This design was run with modified .lib files in place of the original ASAP7 PDK's. Gate delays, capacitances and power were changed (see the excerpt below), so these are not the results of the original ASAP7. The PDK's .lef, .gds and wire RC files are unchanged.

`config.mk`:
```
export PLATFORM = asap7
export DESIGN_NAME = demux_1to10
export DESIGN_NICKNAME = d
export VERILOG_FILES = /design/src/rtl/demux_1to10.sv
export SDC_FILE = /design/constraint.sdc
export NUM_CORES = 1
export LEC_CHECK = 0
export BUFFER_PORTS_ARGS = -buffer_cell BUFx4_ASAP7_75t_R
export CAP_MARGIN = 20
export CORE_UTILIZATION = 45
export CORNER = WC
export DETAILED_ROUTE_END_ITERATION = 10
export GPL_ROUTABILITY_DRIVEN = 0
export PLACE_DENSITY = 0.74
export SLEW_MARGIN = 20
export SYNTH_ARGS = -nofsm -noshare
export SYNTH_HDL_FRONTEND = slang
export SYNTH_SLANG_ARGS = --single-unit
export WC_NLDM_LIB_FILES = /design/modified/asap7sc7p5t_AO_RVT_SS_nldm_211120.lib /design/modified/asap7sc7p5t_INVBUF_RVT_SS_nldm_220122.lib /design/modified/asap7sc7p5t_OA_RVT_SS_nldm_211120.lib /design/modified/asap7sc7p5t_SIMPLE_RVT_SS_nldm_211120.lib /design/modified/asap7sc7p5t_SEQ_RVT_SS_nldm_220123.lib
```
`constraint.sdc`:
```
# times in ps, capacitances in fF
create_clock -name clk -period 810 [get_ports clk]
set_input_delay 81 -clock clk [delete_from_list [all_inputs] [get_ports clk]]
set_output_delay 81 -clock clk [all_outputs]
set_load 5 [all_outputs]
```
`src/rtl/demux_1to10.sv`:
```
// demux_1to10: single-entry 1-to-10 router.
// One held word (data + channel select) is presented on a shared data bus with a
// one-hot valid per channel. Words with a select of 10..15 are dropped and counted.
//
// Handshake: a word is accepted on a rising edge where in_valid && in_ready, and a
// held word is delivered on a rising edge where out_valid[k] && out_ready[k]. The
// producer may not rely on in_ready before driving in_valid; the consumer of
// channel k sees out_valid[k] stay high with out_data stable until it takes the word.
module demux_1to10 #(
  parameter int WIDTH = 8
) (
  input  logic             clk,
  input  logic             rst,
  input  logic [WIDTH-1:0] in_data,
  input  logic [3:0]       in_sel,
  input  logic             in_valid,
  output logic             in_ready,
  output logic [WIDTH-1:0] out_data,
  output logic [9:0]       out_valid,
  input  logic [9:0]       out_ready,
  output logic             err_sel,
  output logic [7:0]       err_count,
  output logic             dbg_full
);

  typedef enum logic {
    EMPTY = 1'b0,
    HOLD  = 1'b1
  } state_t;

  state_t           state_q, state_d;
  logic [WIDTH-1:0] data_q, data_d;
  logic [3:0]       sel_q, sel_d;
  logic             err_sel_q, err_sel_d;
  logic [7:0]       err_count_q, err_count_d;

  logic deliver;
  logic accept;
  logic legal;

  // Decode the held select into the one-hot channel valid (registers only).
  always_comb begin
    out_valid = '0;
    if (state_q == HOLD) begin
      out_valid = 10'b1 << sel_q;
    end
  end

  // Only the selected channel's ready can complete a delivery.
  assign deliver  = |(out_valid & out_ready);
  // Free slot, or the slot is being vacated this edge; nothing accepted in reset.
  assign in_ready = ~rst & ((state_q == EMPTY) | deliver);
  assign accept   = in_valid & in_ready;
  assign legal    = (in_sel <= 4'd9);

  // Next-state: a legal accept (re)loads the entry, otherwise a delivery empties it.
  always_comb begin
    state_d     = state_q;
    data_d      = data_q;
    sel_d       = sel_q;
    err_sel_d   = 1'b0;
    err_count_d = err_count_q;
    if (accept && legal) begin
      state_d = HOLD;
      data_d  = in_data;
      sel_d   = in_sel;
    end else if (deliver) begin
      state_d = EMPTY;
    end
    if (accept && !legal) begin
      err_sel_d = 1'b1;
      if (err_count_q != 8'hFF) begin
        err_count_d = err_count_q + 8'd1;
      end
    end
  end

  // State and entry registers with synchronous reset.
  always_ff @(posedge clk) begin
    if (rst) begin
      state_q     <= EMPTY;
      data_q      <= '0;
      sel_q       <= '0;
      err_sel_q   <= 1'b0;
      err_count_q <= '0;
    end else begin
      state_q     <= state_d;
      data_q      <= data_d;
      sel_q       <= sel_d;
      err_sel_q   <= err_sel_d;
      err_count_q <= err_count_d;
    end
  end

  assign out_data  = data_q;
  assign err_sel   = err_sel_q;
  assign err_count = err_count_q;
  assign dbg_full  = (state_q == HOLD);

endmodule

```
`asap7_excerpts/config.mk`:
```
# Excerpt of asap7/config.mk
# The design's config.mk overrides what is set with ?=.
export DONT_USE_CELLS          = *x1p*_ASAP7* *xp*_ASAP7*
export DONT_USE_CELLS          += SDF* ICG*
export PLACE_DENSITY ?= 0.60
export MIN_ROUTING_LAYER       ?= M2
export MIN_CLK_ROUTING_LAYER   ?= M4
export MAX_ROUTING_LAYER       ?= M7
```
`asap7_excerpts/tech.lef`:
```
# Excerpt of asap7/lef/asap7_tech_1x_201209.lef
LAYER M2
  TYPE ROUTING ;
  DIRECTION HORIZONTAL ;
  WIDTH 0.018 ;
  PITCH 0.045 0.036 ;
END M2
LAYER M3
  TYPE ROUTING ;
  DIRECTION VERTICAL ;
  PITCH 0.036 ;
  WIDTH 0.018 ;
END M3
LAYER M4
  TYPE ROUTING ;
  DIRECTION HORIZONTAL ;
  PITCH 0.048 ;
  WIDTH 0.024 ;
END M4
LAYER M5
  TYPE ROUTING ;
  DIRECTION VERTICAL ;
  PITCH 0.048 ;
  WIDTH 0.024 ;
END M5
LAYER M6
  TYPE ROUTING ;
  DIRECTION HORIZONTAL ;
  PITCH 0.064 ;
  WIDTH 0.032 ;
END M6
LAYER M7
  TYPE ROUTING ;
  DIRECTION VERTICAL ;
  PITCH 0.064 ;
  WIDTH 0.032 ;
  TYPE ROUTING ;
  DIRECTION VERTICAL ;
END M7
# Excerpt of asap7/lef/asap7sc7p5t_28_R_1x_220121a.lef
SITE asap7sc7p5t
  CLASS CORE ;
  SIZE 0.054 BY 0.270 ;
END asap7sc7p5t
```
`asap7_excerpts/setRC.tcl`:
```
# Excerpt of asap7/setRC.tcl
# kohm/um and fF/um, for estimates until the routed wires are extracted.
set_layer_rc -layer M2 -resistance 4.62311E-02 -capacitance 1.84542E-01
set_layer_rc -layer M3 -resistance 3.63251E-02 -capacitance 1.53955E-01
set_layer_rc -layer M4 -resistance 2.03083E-02 -capacitance 1.89434E-01
set_layer_rc -layer M5 -resistance 1.93005E-02 -capacitance 1.71593E-01
set_layer_rc -layer M6 -resistance 1.18619E-02 -capacitance 1.76146E-01
set_layer_rc -layer M7 -resistance 1.25311E-02 -capacitance 1.47030E-01
set_wire_rc -signal -resistance 3.23151E-02 -capacitance 1.73323E-01
set_wire_rc -clock -resistance 5.13971E-02 -capacitance 1.44549E-01
```
`asap7_excerpts/modified/cells.lib`:
```
/* modified .lib: these are not the original PDK's values */
/* An excerpt, not the whole library; the values are the modified ones that the flow read. Cells:
   for some kinds of gate, the type with the most instances after synthesis (run 1). It also covers
   part of the worst setup path after synthesis (run 1). Delay tables are given for some arcs of
   that path, cut to the rows and columns near its slews and loads. Where several tables fit an
   arc's edges, the slowest sets its delay; tables that set no delay on this path are left out. The
   other tables are samples, cut to their first index points. All files have the units and
   conditions of the first. Other cells, attributes and tables are omitted. */
/* /design/modified/asap7sc7p5t_AO_RVT_SS_nldm_211120.lib (modified) */
library (asap7sc7p5t_AO_RVT_SS_nldm_211120) {
  delay_model : table_lookup;
  capacitive_load_unit (1,ff);
  leakage_power_unit : "1pW";
  time_unit : "1ps";
  voltage_unit : "1V";
  nom_voltage : 0.63;
  lu_table_template (delay_template_7x7_x1) {
    variable_1 : input_net_transition;
    variable_2 : total_output_net_capacitance;
  }
  cell (AO21x1_ASAP7_75t_R) {
    area : 0.08748;
    leakage_power () {
      value : 781.829;
    }
    pin (Y) {
      direction : output;
      function : "(A1 * A2) + (B)";
    }
    pin (A1) {
      direction : input;
      capacitance : 0.41675;
      rise_capacitance : 0.41675;
      fall_capacitance : 0.410719;
    }
    pin (A2) {
      direction : input;
      capacitance : 0.427884;
      rise_capacitance : 0.427691;
      fall_capacitance : 0.427884;
    }
    pin (B) {
      direction : input;
      capacitance : 0.428604;
      rise_capacitance : 0.425526;
      fall_capacitance : 0.428604;
    }
  }
  cell (AOI211x1_ASAP7_75t_R) {
    area : 0.17496;
    pin (Y) {
      direction : output;
      function : "(!A1 * !B * !C) + (!A2 * !B * !C)";
      timing () {
        related_pin : "B";
        timing_sense : negative_unate;
        timing_type : combinational;
        when : "(!A1 * A2 * !C)";
        cell_fall (delay_template_7x7_x1) {
          index_1 ("20, 40, 80");
          index_2 ("1.44, 2.88");
          values ( \
            "16.3398, 22.107", \
            "22.1966, 28.3498", \
            "30.5502, 39.1181" \
          );
        }
      }
    }
    pin (A1) {
      direction : input;
      capacitance : 0.616192;
      rise_capacitance : 0.614089;
      fall_capacitance : 0.616192;
    }
    pin (A2) {
      direction : input;
      capacitance : 0.682718;
      rise_capacitance : 0.675022;
      fall_capacitance : 0.682718;
    }
    pin (B) {
      direction : input;
      capacitance : 0.664294;
      rise_capacitance : 0.657219;
      fall_capacitance : 0.664294;
    }
    pin (C) {
      direction : input;
      capacitance : 0.732571;
      rise_capacitance : 0.732571;
      fall_capacitance : 0.730262;
    }
  }
}
/* /design/modified/asap7sc7p5t_INVBUF_RVT_SS_nldm_220122.lib (modified) */
library (asap7sc7p5t_INVBUF_RVT_SS_nldm_211120) {
  lu_table_template (delay_template_7x7_x1) {
    variable_1 : input_net_transition;
    variable_2 : total_output_net_capacitance;
  }
  power_lut_template (power_template_7x7_x1) {
    variable_1 : input_transition_time;
    variable_2 : total_output_net_capacitance;
  }
  cell (BUFx2_ASAP7_75t_R) {
    area : 0.0729;
    leakage_power () {
      value : 942.95;
    }
    pin (Y) {
      direction : output;
      function : "A";
      timing () {
        related_pin : "A";
        timing_sense : positive_unate;
        timing_type : combinational;
        cell_rise (delay_template_7x7_x1) {
          index_1 ("5, 10, 20");
          index_2 ("1.44, 2.88, 5.76");
          values ( \
            "23.919, 29.1107, 38.5781", \
            "25.7781, 30.9931, 40.3631", \
            "29.2991, 34.467, 43.9431" \
          );
        }
      }
    }
    pin (A) {
      direction : input;
      capacitance : 0.491305;
      rise_capacitance : 0.491305;
      fall_capacitance : 0.491184;
    }
  }
  cell (INVx1_ASAP7_75t_R) {
    area : 0.04374;
    leakage_power () {
      value : 466.724;
    }
    pin (Y) {
      direction : output;
      function : "!A";
      internal_power () {
        related_pin : "A";
        rise_power (power_template_7x7_x1) {
          index_1 ("5, 10, 20");
          index_2 ("0.72, 1.44");
          values ( \
            "0.0642385, 0.0652302", \
            "0.0624022, 0.0638157", \
            "0.0602981, 0.0612753" \
          );
        }
      }
    }
    pin (A) {
      direction : input;
      capacitance : 0.497739;
      rise_capacitance : 0.497739;
      fall_capacitance : 0.497176;
    }
  }
  cell (INVx6_ASAP7_75t_R) {
    area : 0.11664;
    pin (Y) {
      direction : output;
      function : "!A";
      timing () {
        related_pin : "A";
        timing_sense : negative_unate;
        timing_type : combinational;
        cell_rise (delay_template_7x7_x1) {
          index_1 ("40, 80, 160");
          index_2 ("5.76, 11.52, 23.04");
          values ( \
            "21.8845, 30.0343, 42.7221", \
            "28.8694, 40.3867, 57.0058", \
            "38.0854, 53.9704, 77.0736" \
          );
        }
      }
    }
    pin (A) {
      direction : input;
      capacitance : 2.77944;
      rise_capacitance : 2.77944;
      fall_capacitance : 2.77619;
    }
  }
}
/* /design/modified/asap7sc7p5t_OA_RVT_SS_nldm_211120.lib (modified) */
library (asap7sc7p5t_OA_RVT_SS_nldm_211120) {
  lu_table_template (delay_template_7x7_x1) {
    variable_1 : input_net_transition;
    variable_2 : total_output_net_capacitance;
  }
  power_lut_template (power_template_7x7_x1) {
    variable_1 : input_transition_time;
    variable_2 : total_output_net_capacitance;
  }
  cell (OA211x2_ASAP7_75t_R) {
    area : 0.11664;
    leakage_power () {
      value : 1459.07;
    }
    pin (Y) {
      direction : output;
      function : "(A1 * B * C) + (A2 * B * C)";
      timing () {
        related_pin : "A1";
        timing_sense : positive_unate;
        timing_type : combinational;
        cell_rise (delay_template_7x7_x1) {
          index_1 ("5, 10");
          index_2 ("1.44, 2.88");
          values ( \
            "51.0758, 59.8838", \
            "52.9489, 61.7354" \
          );
        }
      }
      internal_power () {
        related_pin : "C";
        when : "(!A1 * A2 * B)";
        rise_power (power_template_7x7_x1) {
          index_1 ("5, 10");
          index_2 ("1.44, 2.88, 5.76");
          values ( \
            "0.0850804, 0.08731, 0.09048", \
            "0.0846803, 0.0869164, 0.090116" \
          );
        }
      }
    }
    pin (A1) {
      direction : input;
      capacitance : 0.479669;
      rise_capacitance : 0.477057;
      fall_capacitance : 0.479669;
    }
    pin (A2) {
      direction : input;
      capacitance : 0.510287;
      rise_capacitance : 0.510287;
      fall_capacitance : 0.50981;
    }
    pin (B) {
      direction : input;
      capacitance : 0.386839;
      rise_capacitance : 0.386839;
      fall_capacitance : 0.381531;
    }
    pin (C) {
      direction : input;
      capacitance : 0.397665;
      rise_capacitance : 0.397665;
      fall_capacitance : 0.390365;
    }
  }
}
/* /design/modified/asap7sc7p5t_SIMPLE_RVT_SS_nldm_211120.lib (modified) */
library (asap7sc7p5t_SIMPLE_RVT_SS_nldm_211120) {
  lu_table_template (delay_template_7x7_x1) {
    variable_1 : input_net_transition;
    variable_2 : total_output_net_capacitance;
  }
  cell (AND2x4_ASAP7_75t_R) {
    area : 0.1458;
    pin (Y) {
      direction : output;
      function : "(A * B)";
      timing () {
        related_pin : "B";
        timing_sense : positive_unate;
        timing_type : combinational;
        cell_fall (delay_template_7x7_x1) {
          index_1 ("40, 80");
          index_2 ("2.88, 5.76, 11.52");
          values ( \
            "54.1086, 60.2725, 71.0756", \
            "68.9551, 75.6737, 86.8573" \
          );
        }
      }
    }
    pin (A) {
      direction : input;
      capacitance : 1.04809;
      rise_capacitance : 1.04809;
      fall_capacitance : 1.02659;
    }
    pin (B) {
      direction : input;
      capacitance : 1.00636;
      rise_capacitance : 1.00577;
      fall_capacitance : 1.00636;
    }
  }
  cell (AND3x1_ASAP7_75t_R) {
    area : 0.08748;
    leakage_power () {
      value : 1130.85;
    }
    pin (Y) {
      direction : output;
      function : "(A * B * C)";
      timing () {
        related_pin : "B";
        timing_sense : positive_unate;
        timing_type : combinational;
        cell_rise (delay_template_7x7_x1) {
          index_1 ("20, 40");
          index_2 ("0.72, 1.44, 2.88");
          values ( \
            "51.1851, 59.2335, 73.2827", \
            "57.6485, 65.6531, 79.68" \
          );
        }
      }
    }
    pin (A) {
      direction : input;
      capacitance : 0.603535;
      rise_capacitance : 0.601751;
      fall_capacitance : 0.603535;
    }
    pin (B) {
      direction : input;
      capacitance : 0.562246;
      rise_capacitance : 0.562246;
      fall_capacitance : 0.552182;
    }
    pin (C) {
      direction : input;
      capacitance : 0.561377;
      rise_capacitance : 0.561377;
      fall_capacitance : 0.549369;
    }
  }
  cell (NAND2x1_ASAP7_75t_R) {
    area : 0.08748;
    leakage_power () {
      value : 520.149;
    }
    pin (Y) {
      direction : output;
      function : "(!A) + (!B)";
      timing () {
        related_pin : "A";
        timing_sense : negative_unate;
        timing_type : combinational;
        cell_rise (delay_template_7x7_x1) {
          index_1 ("5, 10");
          index_2 ("0.72, 1.44, 2.88");
          values ( \
            "15.3981, 20.2807, 29.84", \
            "17.0895, 22.0139, 31.613" \
          );
        }
      }
    }
    pin (A) {
      direction : input;
      capacitance : 0.924899;
      rise_capacitance : 0.924899;
      fall_capacitance : 0.89242;
    }
    pin (B) {
      direction : input;
      capacitance : 0.924444;
      rise_capacitance : 0.924352;
      fall_capacitance : 0.924444;
    }
  }
  cell (NOR2x1_ASAP7_75t_R) {
    area : 0.08748;
    leakage_power () {
      value : 1109.07;
    }
    pin (Y) {
      direction : output;
      function : "(!A * !B)";
      timing () {
        related_pin : "B";
        timing_sense : negative_unate;
        timing_type : combinational;
        cell_rise (delay_template_7x7_x1) {
          index_1 ("20, 40");
          index_2 ("2.88, 5.76");
          values ( \
            "23.8845, 38.2148", \
            "28.829, 43.1465" \
          );
        }
      }
    }
    pin (A) {
      direction : input;
      capacitance : 0.770968;
      rise_capacitance : 0.748735;
      fall_capacitance : 0.770968;
    }
    pin (B) {
      direction : input;
      capacitance : 0.783636;
      rise_capacitance : 0.783636;
      fall_capacitance : 0.782223;
    }
  }
  cell (OR3x1_ASAP7_75t_R) {
    area : 0.08748;
    leakage_power () {
      value : 1237.79;
    }
    pin (Y) {
      direction : output;
      function : "(A) + (B) + (C)";
      timing () {
        related_pin : "A";
        timing_sense : positive_unate;
        timing_type : combinational;
        cell_rise (delay_template_7x7_x1) {
          index_1 ("5, 10");
          index_2 ("0.72, 1.44");
          values ( \
            "18.4808, 23.1626", \
            "20.1562, 24.861" \
          );
        }
      }
    }
    pin (A) {
      direction : input;
      capacitance : 0.637048;
      rise_capacitance : 0.637048;
      fall_capacitance : 0.636189;
    }
    pin (B) {
      direction : input;
      capacitance : 0.592647;
      rise_capacitance : 0.584998;
      fall_capacitance : 0.592647;
    }
    pin (C) {
      direction : input;
      capacitance : 0.593252;
      rise_capacitance : 0.582888;
      fall_capacitance : 0.593252;
    }
  }
}
/* /design/modified/asap7sc7p5t_SEQ_RVT_SS_nldm_220123.lib (modified) */
library (asap7sc7p5t_SEQ_RVT_SS_nldm_220123) {
  lu_table_template (delay_template_7x7) {
    variable_1 : input_net_transition;
    variable_2 : total_output_net_capacitance;
  }
  power_lut_template (passive_power_template_7x1) {
    variable_1 : input_transition_time;
  }
  cell (DFFHQNx1_ASAP7_75t_R) {
    area : 0.2916;
    leakage_power () {
      value : 1763.01;
    }
    pin (QN) {
      direction : output;
      function : "IQN";
      timing () {
        related_pin : "CLK";
        timing_sense : non_unate;
        timing_type : rising_edge;
        cell_fall (delay_template_7x7) {
          index_1 ("5, 10");
          index_2 ("2.88, 5.76, 11.52");
          values ( \
            "72.2635, 87.4952, 112.454", \
            "73.7209, 88.9568, 113.912" \
          );
        }
      }
    }
    pin (CLK) {
      direction : input;
      capacitance : 0.384109;
      rise_capacitance : 0.384048;
      fall_capacitance : 0.384109;
      internal_power () {
        when : "(!D * !QN)";
        fall_power (passive_power_template_7x1) {
          index_1 ("5, 10");
          values ( \
            "0.225651, 0.2246" \
          );
        }
      }
    }
    pin (D) {
      direction : input;
      capacitance : 0.451264;
      rise_capacitance : 0.451264;
      fall_capacitance : 0.446045;
    }
    ff (IQN,IQNN) {
      clocked_on : "CLK";
      next_state : "!D";
    }
  }
}
```
# results with the modified .lib
# The excerpt's cells in the synthesized netlist (run 1)
synth_cell_usage:
  columns: ["lib_cell", "n", "total_area_um2"]
  rows:
  - ["INVx1", 26, 1.137]
  - ["DFFHQNx1", 22, 6.415]
  - ["OA211x2", 15, 1.750]
  - ["OR3x1", 12, 1.050]
  - ["AND3x1", 11, 0.962]
  - ["NAND2x1", 11, 0.962]
  - ["AO21x1", 6, 0.525]
  - ["BUFx2", 5, 0.364]
  - ["NOR2x1", 3, 0.262]
  - ["AND2x4", 2, 0.292]
  - ["AOI211x1", 1, 0.175]
  - ["INVx6", 1, 0.117]
  - ["types not in the excerpt (19)", 39, 4.972]
  - ["total", 154, 18.983]

# Cell delays on the worst setup path before layout (run 1)
# Ideal clock, no wire load.
synth_launch:
  path_type: "flip-flop to output port"
  launch_clock_arrival_ps: 0.0
synth_path_arcs:
  columns: ["lib_cell", "arc", "edges", "in_slew_ps", "load_fF", "arc_delay_ps"]
  rows:
  - ["DFFHQNx1", "CLK to QN", "rise to fall", 0.0, 3.80, 75.7]
  - ["INVx6", "A to Y", "fall to rise", 50.8, 6.95, 25.6]
  - ["AND3x4", "B to Y", "rise to rise", 30.4, 3.13, 63.8]
  - ["AND3x1", "B to Y", "rise to rise", 32.8, 0.66, 54.6]
  - ["AOI211x1", "B to Y", "rise to fall", 26.8, 1.86, 20.1]
  - ["AND2x4", "B to Y", "fall to fall", 43.1, 6.70, 63.2]
  - ["NOR2x1", "B to Y", "fall to rise", 33.5, 5.00, 37.8]
synth_capture:
  arrival_time_ps: 340.8
  required_ps: 729.0
  path_slack_ps: 388.2

# results with the modified .lib
==> results of run 1 <==
routing by layer:
layer | vias to the layer above | track usage [%] | routed length [µm]
M5 | 0 | 3.375 | 33
M2 | 772 | 13.21 | 136
M3 | 88 | 14.46 | 182
M7 | - | 0 | 0
M1 | 621 | - | -
M6 | 0 | 0 | 0
M4 | 37 | 3.454 | 38
cells by family after synthesis:
logic type             count (synthesis)  share of synthesized area (%)
buffers and inverters                 38                          13.82
flip-flops                            22                          33.79
AO/OA/AOI/OAI                         40                          24.88
AND/OR/NAND/NOR                       54                          27.50
state kept, by name (all words and copies together), names as in the netlist:
register,cells
dbg_full,1
err_sel,1
out_data,8
err_count,8
sel_q,4
area by class of cell:
class                   count  share of cell area (%)
multi-input cells          94                   40.05
well taps                  46                   5.402
inverters                  28                   5.344
repair buffers             53                   21.79
clock buffers               4                   1.585
flip-flops and latches     22                   25.84
metrics by stage:
stage | util [%] | cell area [µm²] | instances | hold WS [ps]
final | 62.22 | 24.83 | 247 | 36.97
after global routing | 62.22 | 24.83 | 247 | 34.88
after CTS | 62.22 | 24.83 | 247 | 35.61
after global placement | 61.23 | 24.44 | 243 | 69.52
after detailed placement | 61.23 | 24.44 | 243 | 69.71
after floorplan | - | 18.98 | 154 | 64.76
Yosys cell counts:
library cell / instances
AND2x2: 5
AND2x4: 2
AND3x1: 11
AND3x2: 2
AND3x4: 2
AND4x1: 1
AO21x1: 6
AO21x2: 1
AO221x1: 1
AO22x1: 1
AO32x1: 3
AOI211x1: 1
AOI21x1: 1
AOI221x1: 2
BUFx12f: 2
BUFx2: 5
BUFx5: 1
BUFx6f: 2
DFFHQNx1: 22
INVx1: 26
INVx3: 1
INVx6: 1
NAND2x1: 11
NOR2x1: 3
NOR2x2: 1
OA211x2: 15
OA21x2: 2
OAI21x1: 7
OR2x2: 1
OR3x1: 12
OR4x1: 3
worst max-delay path, stage by stage (launching register included):
cell and delay [ps]:
DFFHQNx1 114, INVx1 46, AND2x2 70, AO221x1 41
AOI211x1 30, AND2x4 67, NOR2x1 16, BUFx4 46
power breakdown:
group,internal (mW),switching (mW)
Combinational,0.00524,0.00633
Sequential,0.0133,0.00145
Clock,0.00511,0.00703
worst max path at each step:
stage	from	end	slack, ps	cells after the start
after floorplan	dbg_full	in_ready	388	6
after global placement	sel_q[0]	out_data[7]	306	6
after detailed placement	sel_q[0]	out_data[2]	298	6
after CTS	sel_q[0]	in_ready	231	7
after global routing	sel_q[0]	in_ready	215	7
final	sel_q[0]	in_ready	228	7
==> impl_metrics.ini, run 1 <==
[run_status]
status = completed

[placement]
place_ws_ps = 297.6
place_hpwl_um = 311.8
portBuffers = 53

[worst_setup_path]
arrival_ps = 501
timing.rr.start = sel_q[0]
r2r-end = out_data[2]
crit_type = register to output pin
critPathCaptureType = output pin
reg2reg_slack_ps = 288
cp-start-kind = register
crit_fanout = 12
required_ps = 729
r2r_cells = 6

[cts]
postCtsHoldBufs = 0
clk_latency_ps = 68
post-cts-setup-buffers = 0
cts_sinks = 22
clockBufferDepth = 2
tritoncts = built
cts_made_buffers = 3
cts-resized-gates = 0
htree_levels = 1
clk_transition_reported_paths_ps = 53
clock-root-buffer = BUFx2

[synthesis]
yosys_warnings = 1
synthCells = 154
synthTopCellsByArea = DFFHQNx1 34%, OA211x2 9.2%, INVx1 6.0%, OR3x1 5.5%, AND3x1 5.1%
syn-num-nets = 179
synthDistinctLibCells = 31
synth_top_area_cell = DFFHQNx1
synth_seq_cells = 22
syn_avg_cell_area_um2 = 0.1233
synth_top_area_share_pct = 33.79
ys_seq_area_share_pct = 33.79
syn_area_um2 = 18.98

[sta]
hold_viol = 0
setup_ws_ps = 228.0
period_minus_slack_ps = 582.0
slew_violations = 0
fin_crit_sh_pct = 71.85
rsz0062_at_grt = false
finalSetupTns_ps = 0
worst_pin_slew_ps = 189.9
finalClockSkew_ps = 5.580
relSlewSlack_pct = 40.66
max_freq_mhz = 1718
setup_violations = 0

[power_and_ir_drop]
ir_drop_mv = 0.6064
p_leak_nw = 225.7
power_density_mw_per_mm2 = 1560
finalPower_mw = 0.03873

[finish]
layout-drive-gt1-share_pct = 44.78
final_nets = 227
multi_input_area_um2 = 9.944
final_common_cell = BUFx4
fillers = 229
antennaDiodeCount = 0
syn2layout_area_growth_pct = 30.80
seqCellArea_um2 = 6.415
layout_common_cells = 53 x BUFx4, 26 x INVx1, 22 x DFFHQNx1, 15 x OA211x2, 12 x OR3x1

[hold_path]
whs_path_depth = 2
hp-start = rst
whs_endpoint = err_count[6]
min_path_type = primary input to register

[die]
die_h_um = 8.494
io_pins = 54
die_x_um = 8.494
start_util_pct = 47.57
num_rows = 23
die-area_um2 = 72.15
core_area_um2 = 39.91

[global_route]
grt_start_max_net_pins = 23
grt_use_total_pct = 7.049
grt_pass1_vias = 1508
grt_overflow = 0
grt_pass1_wl_um = 637

[drt]
post_drt_wl_per_cell_um = 1.583
wl_um = 391
drtIter0Drc = 33
num_vias = 1518
ant_nets = 0
drc = 0
via_per_inst = 6.146
dr.pass1.iters = 2

[flow_run]
drv_cap = 0
Power figures use the tool's default switching activity.
==> run 2, diff against run 1 <==
--- a/config.mk
+++ b/config.mk
@@ -5,13 +5,14 @@
 export SDC_FILE = /design/constraint.sdc
 export NUM_CORES = 1
 export LEC_CHECK = 0
+export ABC_AREA = 1
 export BUFFER_PORTS_ARGS = -buffer_cell BUFx4_ASAP7_75t_R
 export CAP_MARGIN = 20
 export CORE_UTILIZATION = 45
 export CORNER = WC
 export DETAILED_ROUTE_END_ITERATION = 10
 export GPL_ROUTABILITY_DRIVEN = 0
-export PLACE_DENSITY = 0.74
+export PLACE_DENSITY = 0.75
 export SLEW_MARGIN = 20
 export SYNTH_ARGS = -nofsm -noshare
 export SYNTH_HDL_FRONTEND = slang
==> constraint.sdc (replaced) <==
# times in ps, capacitances in fF
create_clock -name clk -period 510 [get_ports clk]
set_input_delay 51 -clock clk [delete_from_list [all_inputs] [get_ports clk]]
set_output_delay 51 -clock clk [all_outputs]
set_load 5 [all_outputs]
# results with the modified .lib
==> impl_metrics.ini, run 2 <==
[synthesis]
ys_seq_area_share_pct = 30.32
yosys_warnings = 1
synth_top_area_cell = DFFHQNx1
ys.flop_type = DFFHQNx1
yosysMostFrequentCell = NOR2x1
synth_common_cells = 29 x NOR2x1, 28 x INVx1, 22 x DFFHQNx1
syn_area_um2 = 21.16
synth_seq_cells = 22
synthCells = 158
synthDistinctLibCells = 21
syn-num-nets = 183
synthTopCellsByArea = DFFHQNx1 30%, NOR3x1 14%, NOR2x1 12%, AOI211x1 11%, AOI21x1 6.1%
syn_avg_cell_area_um2 = 0.1339
synthArstFlopShare_pct = 0
synth_top_area_share_pct = 30.32

[worst_setup_path]
critPathCaptureType = output pin
required_ps = 459
arrival_ps = 398
reg2reg_slack_ps = 69
r2r-end = out_data[0]
crit_fanout = 4
cp-start-kind = register
timing.rr.start = sel_q[3]
crit_type = register to output pin
r2r_cells = 11

[sta]
slew_violations = 0
period_minus_slack_ps = 449.0
finalSetupTns_ps = 0
rsz0062_at_grt = false
finalClockSkew_ps = 5.184
setup_ws_ps = 61.03
hold_viol = 0
relSlewSlack_pct = 43.74
max_freq_mhz = 2227
setup_violations = 0
fin_crit_sh_pct = 88.03
worst_pin_slew_ps = 180.0

[die]
die_x_um = 8.856
die_h_um = 8.856
num_rows = 25
io_pins = 54
start_util_pct = 46.06
die-area_um2 = 78.43
core_area_um2 = 45.93

[drt]
num_vias = 1392
ant_nets = 0
post_drt_wl_per_cell_um = 1.458
dr.pass1.iters = 2
drtIter0Drc = 19
via_per_inst = 5.354
wl_um = 379
drc = 0

[global_route]
use_m4_pct = 2.590
grt_pass1_wl_um = 624
grt_pass1_vias = 1451
m3_usage_pct = 12.37
grt_start_max_net_pins = 26
m2_usage_pct = 12.30
grt-busiest-layer = M3
grt_overflow = 0
grt_use_total_pct = 6.146

[cts]
clk_latency_ps = 67
post-cts-setup-buffers = 0
htree_levels = 1
cts-resized-gates = 0
clk_transition_reported_paths_ps = 52
clock-root-buffer = BUFx2
postCtsHoldBufs = 0
clockBufferDepth = 2
cts_sinks = 22
cts_made_buffers = 3
tritoncts = built

[run_status]
status = completed

[finish]
final_cell_area_um2 = 27.86
antennaDiodeCount = 0
final_common_cell = BUFx4
layout_common_cells = 53 x BUFx4, 29 x NOR2x1, 28 x INVx1, 22 x DFFHQNx1, 19 x NOR3x1
final_nets = 236
stdcell_count = 260
final_util_pct = 60.67
syn2layout_area_growth_pct = 31.70
layout-drive-gt1-share_pct = 37.62

[placement]
portBuffers = 53
dp_cells = 256
placed_cell_area_um2 = 27.47
place_ws_ps = 77.72
place_hpwl_um = 316.8

[hold_path]
whs_path_depth = 3
hp-start = in_data[5]
whs_endpoint = out_data[5]
min_path_type = primary input to register

[flow_run]
drv_cap = 0

[power_and_ir_drop]
power_density_mw_per_mm2 = 2271
ir_drop_mv = 0.6424
p_leak_nw = 222.4
-- run 2: cell types whose count changed after synthesis, moves of 6 or more --
cell      previous run  this run
NOR3x1               0        19
AND3x1              11         0
OA211x2             15         0
AOI21x1              1        11
AO21x1               6         0
OAI21x1              7         0
AOI211x1             1        13
OR3x1               12         0
NOR2x1               3        29
-- run 2: worst max path at each step --
stage / startpoint / slack [ps] / to
global placement: sel_q[3] / 86 / sel_q[0]
CTS: sel_q[3] / 59 / in_ready
detailed placement: sel_q[3] / 78 / out_data[0]
global route: sel_q[3] / 41 / in_ready
finish: sel_q[0] / 61 / in_ready
floorplan: sel_q[0] / 97 / err_count[6]
-- run 2: through the flow --
step | hold slack (ps) | power [mW]
3_3_place_gp | 64.15 | 0.04477
4_1_cts | 16.57 | 0.06360
5_1_grt | 13.94 | 0.06548
6_report | 16.79 | 0.06329
2_1_floorplan | 44.86 | 0.03786
3_5_place_dp | 63.60 | 0.04509
-- run 2: kinds of logic (layout without fill, tap and decap cells) --
logic type             count (synthesis)  count (layout)  share of synthesized area (%)
AO/OA/AOI/OAI                         27              27                          18.68
flip-flops                            22              22                          30.32
XOR/XNOR                               5               5                          3.790
buffers and inverters                 38              90                          9.855
AND/OR/NAND/NOR                       66              66                          37.35
-- run 2: critical path, stage by stage, from the launching register on --
cell and delay (ps):
DFFHQNx1 92, INVx2 26, OR2x2 43, NOR2x1 19, AOI22x1 12, INVx1 15
NOR2x1 20, AOI21x1 40, BUFx4 63
-- run 2: cell type report --
type / count / area, µm²
sequential: 22 / 6.415
clock buffer: 4 / 0.3937
fill: 237 / 18.06
inverter: 33 / 1.531
multi-input combinational: 98 / 12.66
tap: 50 / 1.458
timing repair buffer: 53 / 5.409
-- run 2: per-layer routing --
layer | routed length, µm | part of all wire (%) | vias up
M1 | - | - | 601
M2 | 139 | 37 | 692
M3 | 180 | 47 | 69
M4 | 36 | 9.5 | 30
M5 | 22 | 5.8 | 0
M6 | 0 | 0 | 0
M7 | 0 | 0 | -
-- run 2: power breakdown --
group	switching [mW]	internal (mW)	leakage, nW
sequential	0.00201	0.0214	32.6
combinational	0.0124	0.00799	187
clock	0.0111	0.00811	3.06
==> run 3, diff against run 2 <==
==> constraint.sdc (replaced) <==
# times in ps, capacitances in fF
create_clock -name clk -period 390 [get_ports clk]
set_input_delay 39 -clock clk [delete_from_list [all_inputs] [get_ports clk]]
set_output_delay 39 -clock clk [all_outputs]
set_load 5 [all_outputs]
# results with the modified .lib
==> impl_metrics.ini, run 3 (same netlist as run 2, synthesis figures left out) <==
[run_status]
status = finished, violations left
violations = setup timing

[drt]
wl_um = 443
num_vias = 1609
drc = 0
post_drt_wl_per_cell_um = 1.528
dr.pass1.iters = 4
ant_nets = 0
via_per_inst = 5.548
drtIter0Drc = 22

[worst_setup_path]
timing.rr.start = sel_q[3]
crit_type = register to register
critPathCaptureType = register
crit_fanout = 7
cp-start-kind = register
arrival_ps = 468
reg2reg_slack_ps = -27
r2r_cells = 13
startpoint = sel_q[3]
required_ps = 441

[global_route]
grt_pass1_wl_um = 697
grt_use_total_pct = 6.921
grt_overflow = 0
grt_start_max_net_pins = 23
grt_pass1_vias = 1556

[sta]
slew_violations = 0
fin_crit_sh_pct = 107.0
holdWs_ps = 16.52
period_minus_slack_ps = 417.3
rsz0062_at_grt = true
hold_viol = 0
finalClockSkew_ps = 6.153
setup_ws_ps = -27.33
relSlewSlack_pct = 71.10
max_freq_mhz = 2396
worst_pin_slew_ps = 92.47
setup_violations = 21

[die]
core_area_um2 = 45.93
die_h_um = 8.856
num_rows = 25
die_x_um = 8.856
start_util_pct = 46.06
io_pins = 54
die-area_um2 = 78.43

[finish]
syn2layout_area_growth_pct = 48.65
fillers = 236
final_common_cell = BUFx4
final_nets = 266
final_util_pct = 68.48
antennaDiodeCount = 0
final_cell_area_um2 = 31.45
layout_common_cells = 52 x BUFx4, 27 x INVx1, 21 x DFFHQNx1, 19 x NOR3x1
layout-drive-gt1-share_pct = 51.67

[power_and_ir_drop]
power_density_mw_per_mm2 = 2731
p_int_mw = 0.04849
swShare_pct = 43.24
clkPwrFrac_pct = 24.7
p_seq_share_pct = 35.6
p_leak_nw = 262.2
switchingPower_mw = 0.03714
ir_drop_mv = 1.034
power_frac_comb_pct = 39.7

[placement]
place_hpwl_um = 337.8
place_ws_ps = -2.534
portBuffers = 53
placed_cell_area_um2 = 28.58

[hold_path]
hp-start = rst
min_path_type = primary input to register
whs_path_depth = 2

[cts]
htree_levels = 1
clk_transition_reported_paths_ps = 56
tritoncts = built
cts_sinks = 22
clockBufferDepth = 2
clock-root-buffer = BUFx2
cts_made_buffers = 3
clk_latency_ps = 69

[flow_run]
drv_cap = 0
==> run 3: cell count changes in the layout (fill, tap and decap cells not counted), moves of 2 or more <==
cell    change
BUFx2      +14
BUFx3      +12
NOR2x1     -12
NOR2x2     +12
BUFx6f      +4
INVx3       +2
==> run 3: path summary, 6_finish.rpt <==
path	end
worst max-delay path	err_count[6]
worst min-delay path	sel_q[1]
worst max register to register	err_count[6]
worst min register to register	out_data[2]
==> run 3: stage by stage <==
step	setup TNS [ps]	std cells	power [mW]
2_1_floorplan	-171.3	158	0.04989
3_3_place_gp	0	263	0.06035
3_5_place_dp	-11.57	263	0.06080
4_1_cts	-501.3	274	0.08329
5_1_grt	-742.3	290	0.08917
6_report	-371.7	290	0.08589
==> run 3: power by group through the flow <==
stage | Sequential (mW) | Clock [mW] | Combinational, mW
after global placement | 0.0316 | 0 | 0.0287
after floorplan | 0.0315 | 0 | 0.0184
final | 0.0306 | 0.0212 | 0.0341
after CTS | 0.0306 | 0.0215 | 0.0313
after detailed placement | 0.0317 | 0 | 0.0291
after global routing | 0.0308 | 0.0227 | 0.0357
==> run 3: worst max-delay path, cell delays in order (launching register included) <==
cell	delay, ps
DFFHQNx1	85
INVx3	22
NOR2x2	14
NAND2x2	37
NOR3x1	24
NOR2x1	15
NAND2x1	14
NOR2x1	18
AOI21x1	17
BUFx6f	33
BUFx6f	26
NAND3x2	42
NOR3x1	33
NOR3x1	16
==> run 3: cell type report <==
type / instances / area, µm² / area share [%]
Multi-Input combinational cell: 98 / 13.49 / 42.88
Timing Repair Buffer: 83 / 8.223 / 26.15
Sequential cell: 22 / 6.430 / 20.45
Inverter: 33 / 1.560 / 4.961
Tap cell: 50 / 1.458 / 4.636
Clock buffer: 3 / 0.2187 / 0.6954
Clock inverter: 1 / 0.07290 / 0.2318
==> run 3: routing by layer <==
metal  routed length [µm]  track usage, %  share of wire, %  up-vias
M7                      0               0                 0        -
M6                      0               0                 0        0
M5                     21           2.990               4.7        0
M4                     39           2.748               8.8       28
M3                    212           13.43                48       85
M2                    169           14.59                38      836
M1                      -               -                 -      660
==> run 3: repair_timing <==
item / CTS / global route
gates resized for setup: 5 / 11
pin swaps: 4 / 10
endpoints found under the setup margin: 17 / 22
gates cloned: 1 / 1
endpoints found under the hold margin: 0 / 12
hold buffers: 0 / 12
setup buffers: 6 / 3
